**config.mk**
```make
export PLATFORM = ihp-sg13g2
export DESIGN_NAME = sreg_cmd_arbiter
export DESIGN_NICKNAME = d
export VERILOG_FILES = /design/src/rtl/sreg_cmd_arbiter.sv
export SDC_FILE = /design/constraint.sdc
export NUM_CORES = 1
export LEC_CHECK = 0
export BUFFER_PORTS_ARGS = -buffer_cell sg13g2_buf_4
export CAP_MARGIN = 20
export CORE_AREA = 24 24 87 90
export CTS_CLUSTER_DIAMETER = 80
export DETAILED_ROUTE_END_ITERATION = 12
export DIE_AREA = 0 0 111 114
export GPL_TIMING_DRIVEN = 1
export PLACE_DENSITY = 0.63
export SLEW_MARGIN = 20
export SYNTH_ARGS = -nofsm -noshare
export SYNTH_HDL_FRONTEND = slang
export SYNTH_SLANG_ARGS = --single-unit
```
**constraint.sdc**
```tcl
create_clock -name CLK -period 2.4 [get_ports CLK]
set_clock_uncertainty 0.05 [all_clocks]
set_input_delay 0.48 -clock CLK [delete_from_list [all_inputs] [get_ports CLK]]
set_output_delay 0.48 -clock CLK [all_outputs]
set_load 0.05 [all_outputs]
```
**src/rtl/sreg_cmd_arbiter.sv**
```systemverilog
`timescale 1ns/100ps
// sreg_cmd_arbiter
//   Shares one synchro_register between two command requesters. A granted
//   command drives ZEROES or ONES for HOLD cycles, then the arbiter idles for
//   GAP cycles before the next grant. Ties are broken round-robin by default.
//   With SREG_ARB_FIXED_PRIO_EN defined, requester 0 always wins ties and
//   requester 1 may starve.
//
// Parameters
//   HOLD   cycles ZEROES/ONES stays asserted per command (>=1)
//   GAP    idle cycles after each command before the next grant (>=0)
//
// Ports
//   CLK            clock, rising edge
//   RESET          asynchronous active-high reset
//   REQ0/OP0       requester 0 request and op (0=ZEROES, 1=ONES)
//   REQ1/OP1       requester 1 request and op
//   GNT0/GNT1      1-cycle grant pulses
//   DONE0/DONE1    1-cycle pulse in the last drive cycle of a command
//   ZEROES/ONES    drive to synchro_register
//   BUSY           high while driving or in the gap
module sreg_cmd_arbiter #(
  parameter int HOLD = 4,
  parameter int GAP  = 2
) (
  input  logic CLK,
  input  logic RESET,
  input  logic REQ0,
  input  logic OP0,
  input  logic REQ1,
  input  logic OP1,
  output logic GNT0,
  output logic GNT1,
  output logic DONE0,
  output logic DONE1,
  output logic ZEROES,
  output logic ONES,
  output logic BUSY
);

  localparam int CW       = $clog2(HOLD + GAP + 1);
  localparam int GAP_LD_I = (GAP > 0) ? GAP - 1 : 0;
  localparam logic [CW-1:0] HOLD_LD = CW'(HOLD - 1);
  localparam logic [CW-1:0] GAP_LD  = CW'(GAP_LD_I);

  typedef enum logic [1:0] {S_IDLE, S_DRIVE, S_GAP} state_t;

  state_t        state, state_n;
  logic [CW-1:0] cnt, cnt_n;
  logic          op, op_n;
  logic          owner, owner_n;
  logic          try_grant;
  logic          pick1;
  logic          gnt0_n, gnt1_n;

`ifdef SREG_ARB_FIXED_PRIO_EN
  assign pick1 = REQ1 & ~REQ0;
`else
  logic rr_ptr, rr_ptr_n;
  // On a tie the requester named by rr_ptr wins.
  assign pick1 = REQ1 & (~REQ0 | rr_ptr);
`endif

  always_comb begin
    state_n   = state;
    cnt_n     = cnt;
    op_n      = op;
    owner_n   = owner;
    gnt0_n    = 1'b0;
    gnt1_n    = 1'b0;
    try_grant = 1'b0;
`ifndef SREG_ARB_FIXED_PRIO_EN
    rr_ptr_n  = rr_ptr;
`endif
    case (state)
      S_IDLE: try_grant = 1'b1;
      S_DRIVE: begin
        if (cnt == '0) begin
          if (GAP > 0) begin
            state_n = S_GAP;
            cnt_n   = GAP_LD;
          end else begin
            // No gap: a new command may start at this same edge.
            state_n   = S_IDLE;
            try_grant = 1'b1;
          end
        end else begin
          cnt_n = cnt - CW'(1);
        end
      end
      S_GAP: begin
        if (cnt == '0) begin
          state_n   = S_IDLE;
          try_grant = 1'b1;
        end else begin
          cnt_n = cnt - CW'(1);
        end
      end
      default: state_n = S_IDLE;
    endcase

    if (try_grant && (REQ0 || REQ1)) begin
      state_n = S_DRIVE;
      cnt_n   = HOLD_LD;
      owner_n = pick1;
      op_n    = pick1 ? OP1 : OP0;
      gnt0_n  = ~pick1;
      gnt1_n  = pick1;
`ifndef SREG_ARB_FIXED_PRIO_EN
      rr_ptr_n = ~pick1;
`endif
    end
  end

  // State register; outputs are registered from the next-state decode so
  // every output is a flop that clears asynchronously with RESET.
  always_ff @(posedge CLK or posedge RESET) begin
    if (RESET) begin
      state  <= S_IDLE;
      cnt    <= '0;
      op     <= 1'b0;
      owner  <= 1'b0;
      GNT0   <= 1'b0;
      GNT1   <= 1'b0;
      DONE0  <= 1'b0;
      DONE1  <= 1'b0;
      ZEROES <= 1'b0;
      ONES   <= 1'b0;
      BUSY   <= 1'b0;
`ifndef SREG_ARB_FIXED_PRIO_EN
      rr_ptr <= 1'b0;
`endif
    end else begin
      state  <= state_n;
      cnt    <= cnt_n;
      op     <= op_n;
      owner  <= owner_n;
      GNT0   <= gnt0_n;
      GNT1   <= gnt1_n;
      DONE0  <= (state_n == S_DRIVE) && (cnt_n == '0) && !owner_n;
      DONE1  <= (state_n == S_DRIVE) && (cnt_n == '0) && owner_n;
      ZEROES <= (state_n == S_DRIVE) && !op_n;
      ONES   <= (state_n == S_DRIVE) && op_n;
      BUSY   <= (state_n != S_IDLE);
`ifndef SREG_ARB_FIXED_PRIO_EN
      rr_ptr <= rr_ptr_n;
`endif
    end
  end

endmodule
```
**ihp-sg13g2_excerpts/config.mk**
```make
# Excerpt of ihp-sg13g2/config.mk
# The design's config.mk overrides what is set with ?=.
export DONT_USE_CELLS += \
sg13g2_lgcp_1 \
sg13g2_sighold \
sg13g2_slgcp_1 \
sg13g2_dfrbp_2
export IO_PLACER_V ?= Metal2
export IO_PLACER_H ?= Metal3
export MIN_ROUTING_LAYER    ?= Metal2
export MAX_ROUTING_LAYER    ?= Metal5
```
**ihp-sg13g2_excerpts/tech.lef**
```lef
# Excerpt of ihp-sg13g2/lef/sg13g2_tech.lef
LAYER Metal2
  TYPE ROUTING ;
  DIRECTION VERTICAL ;
  PITCH 0.48 ;
  WIDTH 0.20 ;
END Metal2
LAYER Metal3
  TYPE ROUTING ;
  DIRECTION HORIZONTAL ;
  PITCH 0.42 ;
  WIDTH 0.20 ;
END Metal3
LAYER Metal4
  TYPE ROUTING ;
  DIRECTION VERTICAL ;
  PITCH 0.48 ;
  WIDTH 0.20 ;
END Metal4
LAYER Metal5
  TYPE ROUTING ;
  DIRECTION HORIZONTAL ;
  PITCH 0.42 ;
  WIDTH 0.20 ;
END Metal5
# Excerpt of ihp-sg13g2/lef/sg13g2_stdcell.lef
SITE CoreSite
  CLASS CORE ;
  SIZE 0.48 BY 3.78 ;
END CoreSite
```
**ihp-sg13g2_excerpts/setRC.tcl**
```tcl
# Excerpt of ihp-sg13g2/setRC.tcl
# kohm/um and pF/um, for estimates until the routed wires are extracted.
set_layer_rc -layer Metal2 -resistance 2.53519E-03 -capacitance 1.69121E-04
set_layer_rc -layer Metal3 -resistance 1.54329E-03 -capacitance 1.82832E-04
set_layer_rc -layer Metal4 -resistance 6.31424E-04 -capacitance 1.66454E-04
set_layer_rc -layer Metal5 -resistance 6.84051E-04 -capacitance 8.57431E-05
set_wire_rc -signal -resistance 2.07259E-03 -capacitance 1.73072E-04
set_wire_rc -clock -resistance 2.48603E-03 -capacitance 1.44812E-04
```
**ihp-sg13g2_excerpts/cells.lib**
```liberty
/* Parts of the Liberty data used for synthesis and timing (excerpt, values as in the source). It
   holds, for a selection of cell families, the type with the most instances after synthesis of the
   first run. Some cells of the worst setup path after layout of the first run are included. Some of
   that path's arcs have their delay table, in full. Everything else is left out. */
/* ihp-sg13g2/lib/sg13g2_stdcell_typ_1p20V_25C.lib */
library (sg13g2_stdcell_typ_1p20V_25C) {
  delay_model : table_lookup;
  capacitive_load_unit (1,pf);
  leakage_power_unit : "1pW";
  time_unit : "1ns";
  voltage_unit : "1V";
  nom_temperature : 25;
  nom_voltage : 1.2;
  operating_conditions (sg13g2_stdcell_typ_1p20V_25C) {
    process : 1;
    temperature : 25;
    voltage : 1.2;
  }
  lu_table_template (TIMING_DELAY_7x7ds1) {
    variable_1 : input_net_transition;
    variable_2 : total_output_net_capacitance;
  }
  cell (sg13g2_a21oi_1) {
    area : 9.072;
    cell_leakage_power : 114.477;
    pin (Y) {
      direction : "output";
      function : "!((A1*A2)+B1)";
    }
    pin (A1) {
      direction : "input";
      capacitance : 0.00301392;
    }
    pin (A2) {
      direction : "input";
      capacitance : 0.00304949;
    }
    pin (B1) {
      direction : "input";
      capacitance : 0.00287829;
    }
  }
  cell (sg13g2_buf_1) {
    area : 7.2576;
    pin (X) {
      direction : "output";
      function : "A";
      timing () {
        related_pin : "A";
        timing_sense : positive_unate;
        timing_type : combinational;
        cell_rise (TIMING_DELAY_7x7ds1) {
          index_1 ("0.0186, 0.0966, 0.174, 0.3294, 0.6408, 1.263, 2.5074");
          index_2 ("0.001, 0.0234, 0.039, 0.0648, 0.108, 0.18, 0.3");
          values ( \
            "0.0497009, 0.115315, 0.158891, 0.230819, 0.350969, 0.551218, 0.884669", \
            "0.0829743, 0.149228, 0.192875, 0.26469, 0.385024, 0.585176, 0.91895", \
            "0.103788, 0.170779, 0.214343, 0.286279, 0.406452, 0.606907, 0.940268", \
            "0.132908, 0.202704, 0.246186, 0.317797, 0.437829, 0.63809, 0.971759", \
            "0.172056, 0.249008, 0.292117, 0.363637, 0.483223, 0.683356, 1.01661", \
            "0.224761, 0.315172, 0.358203, 0.429152, 0.5489, 0.747993, 1.08054", \
            "0.295565, 0.406667, 0.45348, 0.525325, 0.64542, 0.845755, 1.1786" \
          );
        }
      }
    }
    pin (A) {
      direction : "input";
      capacitance : 0.00226339;
    }
  }
  cell (sg13g2_dfrbpq_1) {
    area : 48.9888;
    cell_leakage_power : 510.516;
    pin (Q) {
      direction : "output";
      function : "IQ";
      timing () {
        related_pin : "CLK";
        timing_sense : non_unate;
        timing_type : rising_edge;
        cell_rise (TIMING_DELAY_7x7ds1) {
          index_1 ("0.0186, 0.0966, 0.174, 0.3294, 0.6408, 1.263, 2.5074");
          index_2 ("0.001, 0.0234, 0.039, 0.0648, 0.108, 0.18, 0.3");
          values ( \
            "0.156312, 0.221556, 0.264872, 0.336742, 0.456284, 0.655461, 0.98727", \
            "0.193883, 0.259702, 0.303134, 0.374646, 0.494267, 0.693571, 1.02603", \
            "0.219552, 0.28525, 0.328671, 0.400172, 0.519756, 0.718981, 1.05283", \
            "0.258003, 0.323679, 0.367198, 0.438686, 0.558207, 0.75734, 1.0894", \
            "0.313349, 0.378983, 0.422406, 0.494019, 0.613563, 0.812697, 1.14462", \
            "0.389671, 0.455303, 0.498808, 0.570266, 0.689911, 0.889149, 1.22102", \
            "0.492522, 0.55849, 0.601935, 0.673454, 0.793027, 0.992345, 1.32417" \
          );
        }
      }
    }
    pin (CLK) {
      direction : "input";
      capacitance : 0.00276968;
    }
    pin (D) {
      direction : "input";
      capacitance : 0.00141962;
    }
    pin (RESET_B) {
      direction : "input";
      capacitance : 0.00508666;
    }
    ff (IQ,IQN) {
      clear : "RESET_B'";
      clocked_on : "CLK";
      next_state : "D";
    }
  }
  cell (sg13g2_inv_1) {
    area : 5.4432;
    pin (Y) {
      direction : "output";
      function : "!(A)";
      timing () {
        related_pin : "A";
        timing_sense : negative_unate;
        timing_type : combinational;
        cell_fall (TIMING_DELAY_7x7ds1) {
          index_1 ("0.0186, 0.0966, 0.174, 0.3294, 0.6408, 1.263, 2.5074");
          index_2 ("0.001, 0.0234, 0.039, 0.0648, 0.108, 0.18, 0.3");
          values ( \
            "0.0198838, 0.0721482, 0.106608, 0.163526, 0.258838, 0.417664, 0.68239", \
            "0.0396842, 0.11785, 0.155482, 0.21366, 0.309006, 0.467732, 0.732414", \
            "0.0504068, 0.151895, 0.196172, 0.259858, 0.357974, 0.517016, 0.781368", \
            "0.0639681, 0.20284, 0.259958, 0.33725, 0.447722, 0.613551, 0.87889", \
            "0.0825663, 0.278092, 0.355484, 0.457674, 0.59548, 0.788178, 1.07181", \
            "0.10692, 0.382434, 0.493138, 0.633677, 0.820791, 1.06594, 1.40599", \
            "0.138582, 0.518518, 0.678865, 0.883179, 1.1421, 1.4823, 1.92415" \
          );
        }
      }
    }
    pin (A) {
      direction : "input";
      capacitance : 0.00286745;
    }
  }
  cell (sg13g2_nand2b_1) {
    area : 9.072;
    cell_leakage_power : 128.618;
    pin (Y) {
      direction : "output";
      function : "!(!A_N*B)";
    }
    pin (A_N) {
      direction : "input";
      capacitance : 0.00224218;
    }
    pin (B) {
      direction : "input";
      capacitance : 0.00302537;
    }
  }
  cell (sg13g2_nor2_1) {
    area : 7.2576;
    cell_leakage_power : 82.9235;
    pin (Y) {
      direction : "output";
      function : "!(A+B)";
    }
    pin (A) {
      direction : "input";
      capacitance : 0.00304068;
    }
    pin (B) {
      direction : "input";
      capacitance : 0.00291906;
    }
  }
  cell (sg13g2_o21ai_1) {
    area : 9.072;
    cell_leakage_power : 126.64;
    pin (Y) {
      direction : "output";
      function : "!((A1+A2)*B1)";
    }
    pin (A1) {
      direction : "input";
      capacitance : 0.00337155;
    }
    pin (A2) {
      direction : "input";
      capacitance : 0.0033406;
    }
    pin (B1) {
      direction : "input";
      capacitance : 0.00320963;
    }
  }
}
```
Word level (Yosys, flattened, before mapping)
Cells that the tools add are included.
{ "classes": {"n_addsub": 1, "eq_ne": 3, "n_mux": 15, "bitwise": 4, "n_reduce_logical": 13} }
{ "op_table": {"columns": ["cell", "n"], "rows": [
  ["$mux W3", 3],
  ["$logic_and A1 B1 Y1", 6],
  ["$logic_not A3 Y1", 2],
  ["$mux W1", 6],
  ["$mux W2", 3],
  ["$pmux W2 S3", 1],
  ["$pmux W3 S2", 1],
  ["$eq A2 B1 Y1 const B", 2],
  ["$sub A3 B1 Y3 const B", 1],
  ["$eq A2 B2 Y1 const B", 1],
  ["$logic_not A1 Y1", 2],
  ["$logic_not A2 Y1", 1],
  ["$not A1 Y1", 2],
  ["$pmux W1 S2", 1],
  ["$reduce_bool A2 Y1", 1],
  ["$and A1 B1 Y1", 1],
  ["$logic_or A1 B1 Y1", 1],
  ["$or A1 B1 Y1", 1]
]} }
{ "word_totals": {"reg_bits": 15, "in_bits": 6, "output_inout_bits": 7, "elab_cells": 48} }

Longest topological paths before layout
Gate-level depths: netlist of the first run.
{ "depth": {"ltp_word": 8, "ltp_mapped": 5, "depth_no_buf": 4} }

Least setup slack after synthesis of the first run
Ideal clock, no wire load.
{ "synth_timing": {"path_kind": "in2reg", "start": "input REQ0", "end": "register cnt[0]", "setup_ns": 0.125, "arrival_time_ns": 0.849, "t_required_ns": 2.225, "path_slack_ns": 1.376, "stages": 4, "path_buffers": 0, "path_cell_list": "nor2_2 > nor2_1 > a221oi_1 > o21ai_1"} }
{ "synth_between": {"elab_chain_cells": 3} }
{ "synth_lines": {"columns": ["item", "line_no", "rtl"], "rows": [
  ["start, declared", "28", "input logic REQ0,"],
  ["$logic_or A1 B1 Y1", "102", "if (try_grant && (REQ0 || REQ1)) begin"],
  ["$logic_and A1 B1 Y1", "102", null],
  ["$mux W3", "102", null],
  ["named net cnt_n[0]", "49", "logic [CW-1:0] cnt, cnt_n;"],
  ["end signal, assigned", "135", "cnt <= cnt_n;"],
  ["end, declared", "49", null]
]} }
The timed path passes the listed nets, and every way through them passes these cells.
A chain may end at the register's enable or synchronous reset.

Worst setup path after layout of the first run
{ "layout_timing": {"start": "register state[0]", "end": "register ZEROES"} }
{ "layout_between": {"elab_chain_cells": 6, "elab_cells_between_ends": 13, "cone_classes": "eq/ne (3); mux (6); reduce/logical (4)"} }
{ "layout_lines": {"columns": ["item", "line_no", "rtl"], "rows": [
  ["start, declared", "48", "state_t state, state_n;"],
  ["start signal, assigned", "134", "state <= state_n;"],
  ["$eq A2 B2 Y1 / $logic_not A2 Y1 (equally long branches)", "75", "case (state)"],
  ["$pmux W1 S2", "75", null],
  ["$logic_and A1 B1 Y1", "102", null],
  ["$mux W2 / $mux W1 (equally long branches)", "102", null],
  ["$eq A2 B1 Y1 / $logic_not A1 Y1 (equally long branches)", "142", "ZEROES <= (state_n == S_DRIVE) && !op_n;"],
  ["$logic_and A1 B1 Y1 (*)", "142", null],
  ["end signal, assigned", "142", null],
  ["end, declared", "36", "output logic ZEROES,"]
]} }
Mark *: on every way between the ends. The rest lies on a longest branch, timed or not.

Cells and area after synthesis of the first run, for the excerpt's cell types
{ "synth_cell_usage": {"columns": ["lib_cell", "n", "area_um2"], "rows": [
  ["dfrbpq_1", 15, 734.8],
  ["o21ai_1", 6, 54.4],
  ["a21oi_1", 5, 45.4],
  ["nand2b_1", 5, 45.4],
  ["nor2_1", 5, 36.3],
  ["inv_1", 5, 27.2],
  ["buf_1", 1, 7.3],
  ["types not in the excerpt (18)", 37, 391.8],
  ["all cells", 79, 1342.5]
]} }

Cell delays on the worst setup path of the routed design of the first run
With extracted wires. A load is pins plus wire; the timer also models wire resistance, so a delay can differ from the table's value at that load.
{ "layout_launch": {"path_kind": "reg2reg", "launch_clk_at_ns": 0.1711} }
{ "layout_arcs": {"columns": ["lib_cell", "arc", "edges", "wire_delay_in_ns", "in_slew_ns", "load_cap_pF", "cell_delay_ns"], "rows": [
  ["dfrbpq_1", "CLK->Q", "rise->rise", 0.0000, 0.0436, 0.0347, 0.2647],
  ["buf_1", "A->X", "rise->rise", 0.0008, 0.1462, 0.0378, 0.2030],
  ["inv_1", "A->Y", "rise->fall", 0.0005, 0.1596, 0.0256, 0.1513],
  ["nor4_1", "B->Y", "fall->rise", 0.0005, 0.1088, 0.0046, 0.1814],
  ["nand2b_1", "A_N->Y", "rise->rise", 0.0000, 0.1392, 0.0058, 0.1112]
]} }
{ "layout_capture": {"arrival_time_ns": 1.0845, "t_required_ns": 2.4089, "path_slack_ns": 1.3244} }

==> results of run 1 <==
## cells by family after synthesis
logic type,Yosys count,synth area share (%)
flip-flops,15,54.73
AO/OA/AOI/OAI,18,13.91
buffers and inverters,8,4.325
XOR/XNOR,2,2.162
AND/OR/NAND/NOR,36,24.87
## flip-flops by register name, indices dropped and copies added, names as in the netlist
signal / flops
op: 1
rr_ptr: 1
DONE1: 1
GNT1: 1
ZEROES: 1
BUSY: 1
GNT0: 1
ONES: 1
cnt: 3
DONE0: 1
owner: 1
state: 2
## stage by stage
stage               setup slack [ns]  power (mW)
global route                   1.209       1.004
detailed placement             1.203      0.8544
global placement               1.226      0.8528
CTS                            1.329      0.9497
finish                         1.324      0.9468
floorplan                      1.376      0.7597
## layout make-up
cell class	count	area [um2]	share of cell area (%)
multi-input cells	56	549.8	35.27
clock buffers	5	45.36	2.910
clock inverters	1	5.443	0.3492
inverters	5	27.22	1.746
flip-flops and latches	15	734.8	47.15
repair buffers	15	196.0	12.57
## placed cells by master, fill, tap and decap left out, drive strengths merged, types with 4 or more instances in the layout
| cell type | count |
|---|---|
| o21ai | 6 |
| dfrbpq | 15 |
| nand2 | 4 |
| buf | 20 |
| inv | 6 |
| nor3 | 4 |
| nor2 | 6 |
| nand2b | 5 |
| a21oi | 6 |
## how the worst max path moves through the flow
stage | from | endpoint | slack [ns] | depth (start not counted)
floorplan | REQ0 | cnt[0] | 1.38 | 4
global placement | RESET | cnt[0] | 1.23 | 3
detailed placement | RESET | cnt[2] | 1.20 | 3
CTS | state[0] | ZEROES | 1.33 | 4
global route | state[0] | ZEROES | 1.21 | 4
finish | state[0] | ZEROES | 1.32 | 4
## metal layers
layer	part of all wire (%)	wire length (um)	track usage [%]
Metal2	56	1250	7.520
Metal5	0	0	0
Metal4	1.4	32	0
Metal3	43	965	3.751
## power by group through the flow
stage,Combinational [mW],Clock (mW),Sequential [mW]
floorplan,0.193,0,0.567
global placement,0.331,0,0.522
detailed placement,0.332,0,0.522
CTS,0.333,0.0985,0.519
global route,0.365,0.110,0.529
finish,0.333,0.0954,0.519
==> summary.txt, run 1 <==
Run status
  – Status: complete, no violations

Critical path
  – Crit. End Element: register
  – Worst path max stage delay: about 0.26 ns
  – Reg2reg end: ZEROES
  – Critical Path RT: between 2 and 2.5 ns
  – Setup CP Type: reg2reg
  – Crit path max fanout: 8
  – Crit path DAT: 1.08 ns
  – Worst r2r src: state[0]
  – Worst path buffer plus inverter count: 2
  – Delay-heaviest family, CP: buffers and inverters
  – R2r setup slk: between 1 and 1.5 ns
  – CP startpoint kind: register
  – Slowest cell on the critical path: dfrbpq_1
  – Crit path cell chain: buf_1, inv_1, nor4_1, nand2b_1
  – FF-to-FF path depth: 4

Cells and area
  – # nets final: between 100 and 150
  – Layout area overhead: 16.08%
  – Layout Cells excl Fill: slightly below 100
  – FILL cells: 240
  – Finished layout cell area: around 1600 um2
  – Share of layout cells above drive strength 1: 19.59%
  – Diode count: 0
  – Finished Core Util: about two fifths

Synth
  – Post-Syn Area: ~1300 um2
  – Prevailing post-synth register cell: dfrbpq_1
  – Post-synthesis cell type count: 25
  – Syn avg cell area: around 17 um2
  – Post-synth top cells: 15 x dfrbpq_1, 6 x o21ai_1
  – YS warnings: 1
  – Syn nets: 85
  – Share of the synthesized area in the top cell type: a little over half
  – Synth top area cells: dfrbpq_1 55%, o21ai_1 4.1%, a21oi_1 3.4%
  – Synth area leader: dfrbpq_1
  – Cells after synthesis: roughly 80
  – Seq/Total Area, Yosys: 54.73%
  – Cell with the most instances after synthesis: dfrbpq_1
  – Synth Register Bits: 15

Timing
  – Max Fclk: between 0.9 and 1 GHz
  – Period utilisation layout: 44.82%
  – Hold WS: roughly 0.23 ns
  – Max-slew violations: 0
  – Final setup fails: 0
  – Final Hold Viols: 0
  – Setup repair after global routing missed its margin: false
  – Worst slew pin tran: between 0.2 and 0.25 ns
  – Final Critical Period: roughly 1.1 ns
  – Pins over their fanout limit: 0
  – TNS Setup: 0 ns
  – Rel. slew slack: between 90 and 100%

Global route
  – Total grt overflow: 0
  – Vias in the first global route: between 500 and 600
  – Pin count of the biggest net entering global routing: 9
  – First-pass GRT wire length: between 3000 and 4000 um
  – GR Util All Layers: under 10%
  – Initial antenna violation count: 0

Power
  – Leak Pwr: 147.9 nW
  – Sequential Power Share: between 50 and 60%
  – Internal Power: between 600 and 700 uW
  – PwrDens: about 600 nW/um2
  – Sw frac: 31.71%
  – Psw: ~300 uW
  – Clk network pwr share: 10.1%
  – Max VDD drop: about 1.8 mV
  – Combinational power share: between 30% and 40%

Clock tree
  – CTS root buf: buf_2
  – Max clock buf depth: 2
  – Worst-path clk slew: 0.05 ns
  – Setup bufs post-CTS: 0
  – CTS tree: built
  – Post_cts resized: 0
  – Clock tree sinks: 15
  – Clock Latency Late Sink: between 0.15 and 0.2 ns
  – TritonCTS buffer count: 5
  – CTS Hold Bufs: 0
  – H-tree levels: 2

Worst hold path
  – Hold Crit Class: reg2reg
  – Worst Hold End: DONE0
  – Hold Path Depth: 1
  – Min-delay src: owner

Floorplan
  – Tap Cells: 0
  – Io pins: 13
  – Height of the die: ~110 um
  – FP Rows: 16
  – DIE AREA: approximately 13000 um2
  – Die Wd: 111 um
  – Core Region: roughly 3800 um2
  – Initial core utilization: 35.31%

Detailed routing
  – Vias/cell: approximately 6.4
  – Total wire length: 2249 um
  – DRC Markers: 0
  – Final ANT Viol Nets: 0
  – DR vias: roughly 620
  – DR iter-0 viols: 23
  – Drt first pass iters: 4
  – DR WL/cell: 23.19 um

Placed design
  – Placer Congestion: 0.4883
  – DP HPWL: 1735 um
  – PortBufs: 12
  – DP Cell Count: slightly above 90
  – Cell area after placement: roughly 1500 um2

Flow run
  – Number of max-cap violations: 0
(Power assumes the default switching activity.)
==> run 2, diff against run 1 <==
clock period = 1.1 ns   (was 2.4 ns; I/O delays follow)
==> run 2 against run 1 <==
Sequential share of layout area down 0.43 points. Highest routed layer unchanged. Flip-flop and latch count unchanged. Combinational power up 120%. Die area unchanged. Setup slack worse by 1.2 ns. Clock-buffer cell count unchanged. Critical path depth unchanged. Via count down 3.4%. Sequential power up 110%.
==> summary.txt, run 2 (same netlist as run 1, synthesis figures left out) <==
Timing
  – Period utilisation layout: 90.60% (was 44.82%)
  – Fin worst setup slack: 0.1034 ns (was 1.324 ns)
  – Pins over their fanout limit: 0 (unchanged)
  – Max-slew violations: 0 (unchanged)
  – Final Critical Period: 0.9966 ns (was 1.076 ns)
  – Hold WS: 0.1564 ns (was 0.2281 ns)
  – Max Fclk: 1.003 GHz (was 0.9297 GHz)
  – Setup repair after global routing missed its margin: false (unchanged)
  – Final Hold Viols: 0 (unchanged)
  – Final setup fails: 0 (unchanged)
  – TNS Setup: 0 ns (unchanged)
  – Rel. slew slack: 90.27% (was 90.07%)
  – Worst slew pin tran: 0.2441 ns (was 0.2489 ns)

Power
  – Max VDD drop: 6.609 mV (was 1.814 mV)
  – Sw frac: 31.02% (was 31.71%)
  – Leak Pwr: 146.1 nW (was 147.9 nW)
  – Internal Power: 1.416 mW (was 646.4 uW)
  – Psw: 636.7 uW (was 300.3 uW)
  – Sequential Power Share: 54.1% (was 54.8%)
  – PwrDens: 1305 nW/um2 (was 607.5 nW/um2)
  – Combinational power share: 35.5% (was 35.1%)
  – Clk network pwr share: 10.4% (was 10.1%)

Cells and area
  – Finished layout cell area: 1573 um2 (was 1559 um2)
  – Largest registers: cnt: 3 flops, state: 2 flops (unchanged)
  – Layout area overhead: 17.16% (was 16.08%)
  – Top register by number of flip-flops: cnt (unchanged)
  – Layout Cells excl Fill: 99 (was 97)
  – Diode count: 0 (unchanged)
  – # nets final: 106 (was 104)
  – Most frequent cells in the layout: 15 x dfrbpq_1, 12 x buf_4, 6 x inv_1, 6 x o21ai_1 (unchanged)
  – Share of layout cells above drive strength 1: 19.19% (was 19.59%)
  – Commonest non-fill, non-tap cell in the layout: dfrbpq_1 (unchanged)
  – Max reg flops: 3 (unchanged)
  – FILL cells: 238 (was 240)

Detailed routing
  – Drt first pass iters: 4 (unchanged)
  – Wire length on Metal4: 65 um (was 32 um)
  – Vias/cell: 6.010 (was 6.351)
  – Metal3 routed WL: 891 um (was 965 um)
  – DRC Markers: 0 (unchanged)
  – DR WL/cell: 21.43 um (was 23.19 um)
  – Final ANT Viol Nets: 0 (unchanged)
  – DR vias: 595 (was 616)
  – Metal2 wire length: 1165 um (was 1250 um)
  – DR iter-0 viols: 28 (was 23)
  – Total wire length: 2122 um (was 2249 um)

Clock tree
  – Setup bufs post-CTS: 0 (unchanged)
  – Clock tree sinks: 15 (unchanged)
  – Max clock buf depth: 2 (unchanged)
  – Worst-path clk slew: 0.05 ns (about the same)
  – CTS tree: built (unchanged)
  – CTS root buf: buf_2 (unchanged)
  – TritonCTS buffer count: 5 (unchanged)
  – H-tree levels: 2 (unchanged)
  – CTS Hold Bufs: 0 (unchanged)
  – Post_cts resized: 0 (unchanged)
  – Clock Latency Late Sink: 0.18 ns (was 0.17 ns)

Global route
  – GR Util All Layers: 2.605% (was 2.687%)
  – Total grt overflow: 0 (unchanged)
  – Vias in the first global route: 561 (was 590)
  – Pin count of the biggest net entering global routing: 9 (unchanged)
  – Initial antenna violation count: 0 (unchanged)
  – First-pass GRT wire length: 3412 um (was 3607 um)

Critical path
  – Critical Path RT: 1.12 ns (was 2.41 ns)
  – Crit. End Element: register (unchanged)
  – Crit path DAT: 1.01 ns (was 1.08 ns)
  – Crit path max fanout: 7 (was 8)
  – CP startpoint kind: register (unchanged)
  – Setup CP Type: reg2reg (unchanged)

Flow run
  – Number of max-cap violations: 0 (unchanged)

Placed design
  – DP Cell Count: 93 (was 91)
  – PortBufs: 12 (unchanged)
  – DP HPWL: 1671 um (was 1735 um)
  – Placer Congestion: 0.4855 (was 0.4883)
  – Cell area after placement: 1522 um2 (was 1508 um2)
  – Dpl ws: 0.1147 ns (was 1.203 ns)

Floorplan
  – Die Wd: 111 um (unchanged)
  – Core Region: 3803 um2 (unchanged)
  – Io pins: 13 (unchanged)
  – Tap Cells: 0 (unchanged)
  – Initial core utilization: 35.31% (unchanged)
  – DIE AREA: 12650 um2 (unchanged)
  – Height of the die: 114 um (unchanged)
  – FP Rows: 16 (unchanged)

Run status
  – Status: complete, no violations (unchanged)

Worst hold path
  – Hold Crit Class: in2reg (was reg2reg)
run 2: changes by cell type in the layout (fill, tap and decap cells not counted), sizes merged:
cell  change
buf       +2
run 2: worst paths after layout:
path | from | to | slack [ns] | depth (start not counted)
min in group asynchronous | RESET | GNT0 | 0.42 | 3
min reg2reg | owner | DONE0 | 0.21 | 1
min | REQ1 | GNT1 | 0.16 | 2
max in group asynchronous | RESET | cnt[1] | 0.52 | 3
max | cnt[0] | op | 0.10 | 4
max reg2reg | cnt[0] | op | 0.10 | 4
run 2: metrics by stage:
step / util [%] / power, mW
after floorplan: - / 1.658
after global placement: 40.03 / 1.850
after detailed placement: 40.03 / 1.852
after CTS: 41.36 / 2.066
after global routing: 41.36 / 2.183
final: 41.36 / 2.052
run 2: area by class of cell:
| class | instances | area, um2 | area share [%] |
|---|---|---|---|
| multi-input combinational | 56 | 549.8 | 34.95 |
| timing repair buffer | 17 | 210.5 | 13.38 |
| clock inverter | 1 | 5.443 | 0.3460 |
| inverter | 5 | 27.22 | 1.730 |
| sequential | 15 | 734.8 | 46.71 |
| clock buffer | 5 | 45.36 | 2.884 |
run 2: worst max-delay path, cell delays in order (launching register included):
cell,delay (ns)
dfrbpq_1,0.24
or3_1,0.23
a21oi_2,0.16
nor2b_1,0.13
a21o_1,0.08
run 2: power by group through the flow:
stage                     registers [mW]  logic [mW]  clock network (mW)
after floorplan                     1.24       0.421                   0
after global placement              1.12       0.731                   0
after detailed placement            1.12       0.733                   0
after CTS                           1.11       0.734               0.222
after global routing                1.13       0.805               0.246
final                               1.11       0.728               0.214
run 2: layer usage:
metal / up-vias / share of wire, % / GRT usage, %
Metal1: 326 / - / -
Metal2: 261 / 55 / 7.289
Metal3: 8 / 42 / 3.637
Metal4: 0 / 3.1 / 0
Metal5: - / 0 / 0
==> run 3, diff against run 2 <==
SETUP_SLACK_MARGIN = 0.3   (was default)
==> run 3 against run 2 <==
Global-route usage rose by 0.48 points. Critical path depth did not move. Clock-buffer cell count is 2 higher. Combinational power up 52%. Fmax grew 9.8%. Die area unchanged. Setup slack gained 0.089 ns. Flip-flop and latch count is the same. Wire length is 31% higher. Power up 20%. Critical path type unchanged. Largest cell class unchanged. Largest power group unchanged. Highest routed layer unchanged.
==> summary.txt, run 3 (same netlist as run 1, synthesis figures left out) <==
Critical path
  – Crit. End Element: register (unchanged)
  – Slowest cell on the critical path: dfrbpq_2 (was dfrbpq_1)
  – Crit path max fanout: 7 (unchanged)
  – Critical Path RT: 1.11 ns (was 1.12 ns)
  – CP startpoint kind: register (unchanged)
  – Setup CP Type: reg2reg (unchanged)
  – Crit path cell chain: or3_1, a21oi_2, nor2b_2, a21o_1 (was or3_1, a21oi_2, nor2b_1, a21o_1)
  – Delay-heaviest family, CP: simple AND/OR/NAND/NOR gates (unchanged)
  – Crit path DAT: 0.92 ns (was 1.01 ns)
  – Worst path buffer plus inverter count: 0 (unchanged)
  – R2r setup slk: 0.19 ns (was 0.10 ns)
  – Worst path max stage delay: 0.20 ns (was 0.24 ns)

Placed design
  – Dpl ws: 0.1357 ns (was 0.1147 ns)
  – Cell area after placement: 1533 um2 (was 1522 um2)
  – PortBufs: 12 (unchanged)
  – Placer Congestion: 0.4930 (was 0.4855)
  – DP HPWL: 1789 um (was 1671 um)

Global route
  – Vias in the first global route: 689 (was 561)
  – GR Util All Layers: 3.090% (was 2.605%)
  – Initial antenna violation count: 0 (unchanged)
  – First-pass GRT wire length: 4240 um (was 3412 um)
  – Pin count of the biggest net entering global routing: 9 (unchanged)
  – Total grt overflow: 0 (unchanged)

Cells and area
  – Largest registers: cnt: 3 flops, state: 2 flops (unchanged)
  – Finished layout cell area: 1883 um2 (was 1573 um2)
  – Most frequent cells in the layout: 19 x buf_1, 13 x buf_4, 10 x dfrbpq_1, 10 x buf_2, 6 x o21ai_1 (was 15 x dfrbpq_1, 12 x buf_4, 6 x inv_1, 6 x o21ai_1)
  – Layout area overhead: 40.27% (was 17.16%)
  – Commonest non-fill, non-tap cell in the layout: buf_1 (was dfrbpq_1)
  – Max reg flops: 3 (unchanged)
  – Top register by number of flip-flops: cnt (unchanged)
  – # nets final: 128 (was 106)
  – Diode count: 0 (unchanged)
  – Share of layout cells above drive strength 1: 35.77% (was 19.19%)

Timing
  – Setup repair after global routing missed its margin: true (was false)
  – Final setup fails: 0 (unchanged)
  – Final Critical Period: 0.9080 ns (was 0.9966 ns)
  – Max Fclk: 1.101 GHz (was 1.003 GHz)
  – Pins over their fanout limit: 0 (unchanged)
  – Worst slew pin tran: 0.2418 ns (was 0.2441 ns)
  – Final Hold Viols: 0 (unchanged)
  – Max-slew violations: 0 (unchanged)
  – Fin worst setup slack: 0.1920 ns (was 0.1034 ns)
  – Rel. slew slack: 90.36% (was 90.27%)
  – Period utilisation layout: 82.54% (was 90.60%)
  – TNS Setup: 0 ns (unchanged)

Floorplan
  – Io pins: 13 (unchanged)
  – Initial core utilization: 35.31% (unchanged)
  – FP Rows: 16 (unchanged)
  – Die Wd: 111 um (unchanged)
  – Tap Cells: 0 (unchanged)
  – DIE AREA: 12650 um2 (unchanged)
  – Height of the die: 114 um (unchanged)
  – Core Region: 3803 um2 (unchanged)

Detailed routing
  – Metal2 wire length: 1704 um (was 1165 um)
  – Vias/cell: 5.659 (was 6.010)
  – Metal3 routed WL: 1009 um (was 891 um)
  – DR vias: 696 (was 595)
  – Wire length on Metal4: 59 um (was 65 um)
  – Final ANT Viol Nets: 0 (unchanged)
  – DR WL/cell: 22.54 um (was 21.43 um)
  – Drt first pass iters: 4 (unchanged)
  – DR iter-0 viols: 101 (was 28)
  – Total wire length: 2772 um (was 2122 um)
  – DRC Markers: 0 (unchanged)
  – Uppermost layer routed: Metal4 (unchanged)

Clock tree
  – H-tree levels: 2 (unchanged)
  – TritonCTS buffer count: 5 (unchanged)
  – CTS tree: built (unchanged)
  – Clock Latency Late Sink: 0.18 ns (about the same)
  – Worst-path clk slew: 0.05 ns (about the same)
  – Clock tree sinks: 15 (unchanged)
  – CTS Hold Bufs: 0 (unchanged)
  – Max clock buf depth: 2 (unchanged)
  – CTS root buf: buf_2 (unchanged)

Power
  – Internal Power: 1.698 mW (was 1.416 mW)
  – PwrDens: 1308 nW/um2 (was 1305 nW/um2)
  – Max VDD drop: 13.83 mV (was 6.609 mV)
  – Sw frac: 31.06% (was 31.02%)
  – Psw: 765.1 uW (was 636.7 uW)
  – Sequential Power Share: 45.5% (was 54.1%)
  – Clk network pwr share: 9.5% (was 10.4%)
  – Leak Pwr: 131.1 nW (was 146.1 nW)
  – Combinational power share: 45.0% (was 35.5%)

Worst hold path
  – Hold Crit Class: in2reg (unchanged)

Flow run
  – Number of max-cap violations: 0 (unchanged)

Run status
  – Status: complete, no violations (unchanged)
## run 3: through the flow
| stage | hold slack [ns] | std cells | total power [mW] | util, % |
|---|---|---|---|---|
| 2_1_floorplan | 0.1875 | 79 | 1.660 | - |
| 3_3_place_gp | 0.2050 | 94 | 1.870 | 40.31 |
| 3_5_place_dp | 0.2138 | 94 | 1.872 | 40.31 |
| 4_1_cts | 0.1556 | 118 | 2.272 | 46.71 |
| 5_1_grt | 0.1455 | 123 | 2.601 | 49.52 |
| 6_report | 0.1641 | 123 | 2.463 | 49.52 |
## run 3: per-layer routing
layer	global-route usage, %	vias to the layer above
Metal3	4.263	11
Metal1	-	373
Metal4	0	0
Metal2	8.716	312
Metal5	0	-
## run 3: power by group through the flow
stage | logic, mW | clock network (mW) | registers (mW)
6_report | 1.11 | 0.233 | 1.12
5_1_grt | 1.21 | 0.261 | 1.13
4_1_cts | 0.922 | 0.242 | 1.11
3_5_place_dp | 0.731 | 0 | 1.14
3_3_place_gp | 0.736 | 0 | 1.13
2_1_floorplan | 0.420 | 0 | 1.24
## run 3: timing repair
item                       in CTS  in global routing
hold endpoints to repair        0                  0
gates resized for setup        14                 12
setup endpoints to repair      15                 15
pin swaps                       6                 10
setup buffers                  16                  5
## run 3: final timing paths
kind | from | endpoint | cells after the start
setup / recovery | cnt[1] | op | 4
hold / removal | REQ1 | GNT1 | 2
max in group asynchronous | RESET | GNT0 | 3
min in group asynchronous | RESET | state[0] | 3
hold reg to reg | owner | DONE0 | 1
setup reg to reg | cnt[1] | op | 4
## run 3: area by class of cell
cell class / instances / area (um2)
inverters: 5 / 30.84
repair buffers: 39 / 451.8
clock inverters: 1 / 5.443
flip-flops and latches: 15 / 743.9
clock buffers: 7 / 59.88
fillers: 231 / 1920
multi-input cells: 56 / 591.5
